===== config.mk =====
export PLATFORM = ihp-sg13g2
export DESIGN_NAME = partition_buffer_flat
export DESIGN_NICKNAME = d
export VERILOG_FILES = /design/src/rtl/partition_buffer_if.sv /design/src/rtl/partition_buffer.sv /design/src/flat_wrapper.sv
export SDC_FILE = /design/constraint.sdc
export NUM_CORES = 2
export LEC_CHECK = 0
export BUFFER_PORTS_ARGS = -buffer_cell sg13g2_buf_2
export CAP_MARGIN = 20
export CORE_MARGIN = 20
export CORE_UTILIZATION = 50
export DETAILED_ROUTE_END_ITERATION = 8
export MAX_ROUTING_LAYER = Metal4
export PLACE_DENSITY_LB_ADDON = 0.1
export SLEW_MARGIN = 20
export SYNTH_ARGS = -nofsm -noshare
export SYNTH_HDL_FRONTEND = slang
export SYNTH_SLANG_ARGS = --single-unit

===== constraint.sdc =====
create_clock -name clk -period 48.2 [get_ports clk]
set_input_delay 2.41 -clock clk [delete_from_list [all_inputs] [get_ports clk]]
set_output_delay 2.41 -clock clk [all_outputs]
set_load 0.01 [all_outputs]

===== src/rtl/partition_buffer_if.sv =====
// Stream bundle between the partitioning gate, the tuple buffer and the partition writer.
// The buffer uses the slave view; the upstream/downstream side uses master.
interface partition_buffer_if #(
    parameter int INPUT_SIZE = 64
);
    logic                  in_ready;
    logic [INPUT_SIZE-1:0] in_data;
    logic [31:0]           in_tag;
    logic                  in_valid;
    logic [63:0]           in_serialnum;
    logic                  in_was_joined;
    logic                  in_last_processed;
    logic                  out_ready;
    logic [INPUT_SIZE-1:0] out_data;
    logic [31:0]           out_tag;
    logic [63:0]           out_serialnum;
    logic                  out_was_joined;
    logic                  out_valid;
    logic                  out_last;
    logic                  out_done;
    logic [31:0]           tuple_count;
    logic                  tag_error;

    modport slave (
        output in_ready,
        input  in_data, in_tag, in_valid, in_serialnum, in_was_joined, in_last_processed,
        input  out_ready,
        output out_data, out_tag, out_serialnum, out_was_joined, out_valid, out_last, out_done,
        output tuple_count, tag_error
    );

    modport master (
        input  in_ready,
        output in_data, in_tag, in_valid, in_serialnum, in_was_joined, in_last_processed,
        output out_ready,
        input  out_data, out_tag, out_serialnum, out_was_joined, out_valid, out_last, out_done,
        input  tuple_count, tag_error
    );
endinterface


===== src/rtl/partition_buffer.sv =====
// Elastic FWFT tuple buffer after the partitioning gate; drains and flags done at end-of-stream.
// Optional macro PARTITION_BUFFER_TAG_CHECK_EN enables the sticky mis-routed-tag flag.
module partition_buffer #(
    parameter int INPUT_SIZE   = 64,
    parameter int DEPTH        = 16,
    parameter int ID           = 0,
    parameter int DECISION_BIT = 0
) (
    input logic               clk,
    input logic               reset,
    partition_buffer_if.slave bus
);
    localparam int AW = $clog2(DEPTH);
    localparam logic [AW:0] FULL_CNT = DEPTH[AW:0];

    typedef struct packed {
        logic [INPUT_SIZE-1:0] data;
        logic [31:0]           tag;
        logic [63:0]           serialnum;
        logic                  was_joined;
    } entry_t;

    typedef enum logic [1:0] {FILL, DRAIN, DONE} state_t;

    generate
        if (DEPTH < 2 || (1 << AW) != DEPTH || DECISION_BIT < 0 || DECISION_BIT > 31 || ID < 0)
        begin : g_bad_cfg
            $error("partition_buffer: illegal parameter set");
        end
    endgenerate

    state_t        state, state_nxt;
    entry_t        mem [DEPTH];
    entry_t        head;
    logic [AW-1:0] wr_ptr, rd_ptr;
    logic [AW:0]   count;
    logic [31:0]   tuple_count;
    logic          full, empty, push, pop;

    assign full  = (count == FULL_CNT);
    assign empty = (count == '0);
    // A same-cycle pop never opens a slot for the push: in_ready looks only at current occupancy.
    assign bus.in_ready = (state == FILL) && !full;
    assign push  = bus.in_valid && bus.in_ready;
    assign pop   = !empty && bus.out_ready;

    always_ff @(posedge clk or posedge reset) begin
        if (reset) begin
            for (int i = 0; i < DEPTH; i++) mem[i] <= '0;
        end else if (push) begin
            mem[wr_ptr] <= '{data: bus.in_data, tag: bus.in_tag,
                             serialnum: bus.in_serialnum, was_joined: bus.in_was_joined};
        end
    end

    always_ff @(posedge clk or posedge reset) begin
        if (reset) begin
            wr_ptr      <= '0;
            rd_ptr      <= '0;
            count       <= '0;
            tuple_count <= '0;
        end else begin
            if (push) begin
                wr_ptr      <= wr_ptr + 1'b1;
                tuple_count <= tuple_count + 32'd1;
            end
            if (pop) rd_ptr <= rd_ptr + 1'b1;
            case ({push, pop})
                2'b10:   count <= count + 1'b1;
                2'b01:   count <= count - 1'b1;
                default: count <= count;
            endcase
        end
    end

    always_ff @(posedge clk or posedge reset) begin
        if (reset) state <= FILL;
        else       state <= state_nxt;
    end

    always_comb begin
        state_nxt = state;
        case (state)
            FILL:  if (bus.in_last_processed && !bus.in_valid) state_nxt = DRAIN;
            // Leave DRAIN either already empty or on the pop of the last entry.
            DRAIN: if (empty || (pop && count == {{AW{1'b0}}, 1'b1})) state_nxt = DONE;
            DONE:  state_nxt = DONE;
            default: state_nxt = FILL;
        endcase
    end

    assign head               = mem[rd_ptr];
    assign bus.out_data       = head.data;
    assign bus.out_tag        = head.tag;
    assign bus.out_serialnum  = head.serialnum;
    assign bus.out_was_joined = head.was_joined;
    assign bus.out_valid      = !empty;
    assign bus.out_last       = (state == DRAIN) && (count == {{AW{1'b0}}, 1'b1});
    assign bus.out_done       = (state == DONE);
    assign bus.tuple_count    = tuple_count;

`ifdef PARTITION_BUFFER_TAG_CHECK_EN
    localparam logic ID_BIT = 1'(ID % 2);
    logic tag_error;

    always_ff @(posedge clk or posedge reset) begin
        if (reset)                                           tag_error <= 1'b0;
        else if (push && bus.in_tag[DECISION_BIT] != ID_BIT) tag_error <= 1'b1;
    end

    assign bus.tag_error = tag_error;
`else
    assign bus.tag_error = 1'b0;
`endif
endmodule


===== src/flat_wrapper.sv =====
// flat-port wrapper written by rule: the top's interface ports become plain ports
module partition_buffer_flat 
#(
    parameter int INPUT_SIZE   = 64,
    parameter int DEPTH        = 16,
    parameter int ID           = 0,
    parameter int DECISION_BIT = 0
)
  (clk, reset, bus_in_ready, bus_in_data, bus_in_tag, bus_in_valid, bus_in_serialnum, bus_in_was_joined, bus_in_last_processed, bus_out_ready, bus_out_data, bus_out_tag, bus_out_serialnum, bus_out_was_joined, bus_out_valid, bus_out_last, bus_out_done, bus_tuple_count, bus_tag_error);
  partition_buffer_if #(.INPUT_SIZE(INPUT_SIZE)) bus_i ();
  input logic clk;
  input logic reset;
  output wire logic [$bits(bus_i.in_ready)-1:0] bus_in_ready;
  input wire logic [$bits(bus_i.in_data)-1:0] bus_in_data;
  input wire logic [$bits(bus_i.in_tag)-1:0] bus_in_tag;
  input wire logic [$bits(bus_i.in_valid)-1:0] bus_in_valid;
  input wire logic [$bits(bus_i.in_serialnum)-1:0] bus_in_serialnum;
  input wire logic [$bits(bus_i.in_was_joined)-1:0] bus_in_was_joined;
  input wire logic [$bits(bus_i.in_last_processed)-1:0] bus_in_last_processed;
  input wire logic [$bits(bus_i.out_ready)-1:0] bus_out_ready;
  output wire logic [$bits(bus_i.out_data)-1:0] bus_out_data;
  output wire logic [$bits(bus_i.out_tag)-1:0] bus_out_tag;
  output wire logic [$bits(bus_i.out_serialnum)-1:0] bus_out_serialnum;
  output wire logic [$bits(bus_i.out_was_joined)-1:0] bus_out_was_joined;
  output wire logic [$bits(bus_i.out_valid)-1:0] bus_out_valid;
  output wire logic [$bits(bus_i.out_last)-1:0] bus_out_last;
  output wire logic [$bits(bus_i.out_done)-1:0] bus_out_done;
  output wire logic [$bits(bus_i.tuple_count)-1:0] bus_tuple_count;
  output wire logic [$bits(bus_i.tag_error)-1:0] bus_tag_error;
  assign bus_in_ready = bus_i.in_ready;
  assign bus_i.in_data = bus_in_data;
  assign bus_i.in_tag = bus_in_tag;
  assign bus_i.in_valid = bus_in_valid;
  assign bus_i.in_serialnum = bus_in_serialnum;
  assign bus_i.in_was_joined = bus_in_was_joined;
  assign bus_i.in_last_processed = bus_in_last_processed;
  assign bus_i.out_ready = bus_out_ready;
  assign bus_out_data = bus_i.out_data;
  assign bus_out_tag = bus_i.out_tag;
  assign bus_out_serialnum = bus_i.out_serialnum;
  assign bus_out_was_joined = bus_i.out_was_joined;
  assign bus_out_valid = bus_i.out_valid;
  assign bus_out_last = bus_i.out_last;
  assign bus_out_done = bus_i.out_done;
  assign bus_tuple_count = bus_i.tuple_count;
  assign bus_tag_error = bus_i.tag_error;
  partition_buffer #(.INPUT_SIZE(INPUT_SIZE), .DEPTH(DEPTH), .ID(ID), .DECISION_BIT(DECISION_BIT)) u_core (.clk(clk), .reset(reset), .bus(bus_i));
endmodule

==> flow_summary.ini <==
[worst_setup_path]
r2r_setup_slack_ns = 44.61
crit_fanout = 8
critPathBufInv = 11
critical-path-top-delay-family = buffers and inverters
slowest_delay_ns = 0.39
critPathLaunchType = flop
critical_path.endpoint_type = output port
reg2reg_from = u_core.count[0]
worstPathRequired_ns = 45.79
cp_slowest_cell = buf_1
crit_chain = buf_1 -> buf_1 -> buf_1 -> buf_1 -> buf_1 -> buf_1 -> buf_1 -> buf_1 -> buf_1 -> buf_1 -> mux4_1 -> a22oi_1 -> nand2_1 -> buf_2
critPathKind = flop to output port
cp.arrival_ns = 4.40
cp_common_cell = buf_1
startpoint = u_core.rd_ptr[1]

[grt]
grt_usage_pct = 14.71
grt_pass1_vias = 75310
grt_max_degree = 17
antenna_found_initial = 12
grt_overflow = 0
grt_pass1_wl_mm = 630.4

[placement]
gp_congestion = 0.5973
hpwl_mm = 313.3
io_buffers = 362
dpl_worst_slack_ns = 41.81
dpl_cell_area_um2 = 220400

[cts]
htree_levels = 6
clock-sinks = 2623
cts_hold_buf = 0
ctsResizeCount = 0
cts_setup_buffers = 0
clockRootBuffer = buf_16
clock_path_buffers = 4
cts_buffers = 409
cts_tree = built
clkSlewWorstSetupHoldPaths_ns = 0.02
clkLatencyLatePin_ns = 0.48

[finish]
mostFrequentLayoutCells = dfrbpq_1 (2,623), mux2_1 (2,576), buf_1 (1,466), mux4_1 (644), buf_16 (433)
layout-drive-gt1-share_pct = 9.237
final_cell_area_um2 = 240100
ff_latch_area_um2 = 128500
final_common_cell = dfrbpq_1
n_fill_cell = 21470
area_growth_pct = 7.364
multiInputGateArea_um2 = 77930
nNetsFinal = 8923

[drt]
first_iter_violations = 2710
num_vias = 65950
drt-total-wl_mm = 428.4
metal2_length_mm = 221.9
metal3_length_mm = 202.6
ant_nets = 0
drtPass1Iterations = 5
drt-vias-per-instance = 7.506
wl_metal4_mm = 3.901
wire_per_inst_um = 48.76
drc_errors = 0

[logic_synthesis]
synth.distinct_cells = 35
yosysTopAreaCell = dfrbpq_1
synthesis.nets = 7582
synthTopCellsByArea = dfrbpq_1 (57%), mux2_1 (21%), mux4_1 (11%)
ys.flop_type = dfrbpq_1
synth_seq_area_share_pct = 57.46
ys_ff_latch = 2623
ys_warn_count = 1
netlist.area_leader.share_pct = 57.46
synthCells = 7416
avgSynthCellArea_um2 = 30.16
syn_area_um2 = 223600

[timing]
tightest_slew_ns = 0.8187
drv_slew = 0
finalCritPeriodShare_pct = 14.12
rsz0062_at_grt = false
drv_fanout = 2
setup_viol = 0
max_slew_margin_pct = 67.35
fmax_ghz = 0.1469
setup_tns_ns = 0
fin_skew_ns = 0.01262
fin_ws_ns = 41.39
finalCriticalPeriod_ns = 6.805
report.final.hold_viol_count = 0

[floorplan]
rows = 176
fp.coreArea_um2 = 444500
io_pins = 364
taps = 0
die_h_um = 708.8
die_w_um = 708.8
dieArea_um2 = 502400
start_util_pct = 50.31

[hold_path]
hold_path_class = flop to flop
min_from = u_core.bus.tuple_count[31]

[run_status]
status = complete, but fails checks
violations = fanout limit

[power_and_ir_drop]
power.leakage_nw = 14760
power_density_nw_per_um2 = 36.61
peakVddDrop_mv = 2.188

[job]
maxCapViolCount = 0
==> worst reg2reg max path: cells and delay by family (launching register included) <==
kind          cells  stage delay, ns
buf+inv           7            2.07
mux               1            0.23
simple gates      4            0.89
flops             1            0.27
==> power by group <==
part	switching, W	internal, W
combinational	0.000868	0.00131
clock	0.000666	0.00131
sequential	0.000330	0.00429
==> kinds of logic after synthesis <==
| kind of cell | Yosys count | synth area share [%] |
|---|---|---|
| xor gates and xnor gates | 44 | 0.2856 |
| other | 1 | 0.003245 |
| DFF | 2623 | 57.46 |
| AOI/OAI and AO/OA | 332 | 1.607 |
| buffers and inverters | 910 | 7.694 |
| muxes | 3220 | 31.87 |
| and+or+nand+nor | 286 | 1.077 |
==> cell type report <==
cell class | count | share of cell area, %
flip-flops and latches | 2623 | 53.52
multi-input cells | 3882 | 32.46
clock buffers | 433 | 8.180
repair buffers | 1828 | 5.799
inverters | 12 | 0.02720
diodes | 7 | 0.01587
tie cells | 1 | 0.003023
clock inverters | 1 | 0.002267
==> worst paths after layout <==
path                       depth (start not counted)                    endpoint
max                                               14       bus_out_serialnum[12]
min                                                1  u_core.bus.tuple_count[31]
max reg2reg                                       12            u_core.mem[1148]
min reg2reg                                        1  u_core.bus.tuple_count[31]
max in group asynchronous                         14               u_core.mem[7]
min in group asynchronous                          2   u_core.bus.tuple_count[5]
==> metrics by stage <==
stage / power, W / instances / utilization, % / hold slack, ns
after floorplan: 0.006845 / 7416 / - / 0.2856
after global placement: 0.006820 / 8346 / 49.59 / 0.2714
after detailed placement: 0.006850 / 8346 / 49.59 / 0.2742
after CTS: 0.008823 / 8780 / 54.01 / 0.2810
after global routing: 0.009107 / 8785 / 54.01 / 0.2863
final: 0.008791 / 8787 / 54.02 / 0.2781
==> per-layer routing <==
layer	up-vias	track usage, %	part of all wire (%)
Metal1	32980	-	-
Metal2	32480	24.76	52
Metal3	491	18.43	47
Metal4	0	0.08659	0.91
Metal5	-	-	0
==> sequential cells by signal, summed over array words and instances (netlist names) <==
signal,cells
u_core.count,5
u_core.state,2
u_core.rd_ptr,4
u_core.bus.tuple_count,32
u_core.wr_ptr,4
u_core.mem,2576
==> synth_stat cells, types with 2 or more instances <==
library cell     n
a21oi_1          4
a22oi_1        325
and2_1           8
and3_1           4
and4_1           4
buf_1          448
buf_16         241
buf_2          129
buf_4           11
buf_8           69
dfrbpq_1      2623
inv_1           12
mux2_1        2576
mux4_1         644
nand2_1        182
nand2b_1         6
nand3_1         15
nand3b_1         3
nand4_1          9
nor2_1          17
nor2_2           7
nor2b_1          5
nor3_1           8
nor3_2           2
nor4_1           2
nor4_2           5
o21ai_1          2
or2_1            4
or3_1            3
xnor2_1         38
xor2_1           6
Note: power is estimated with default switching activity, not from simulation.
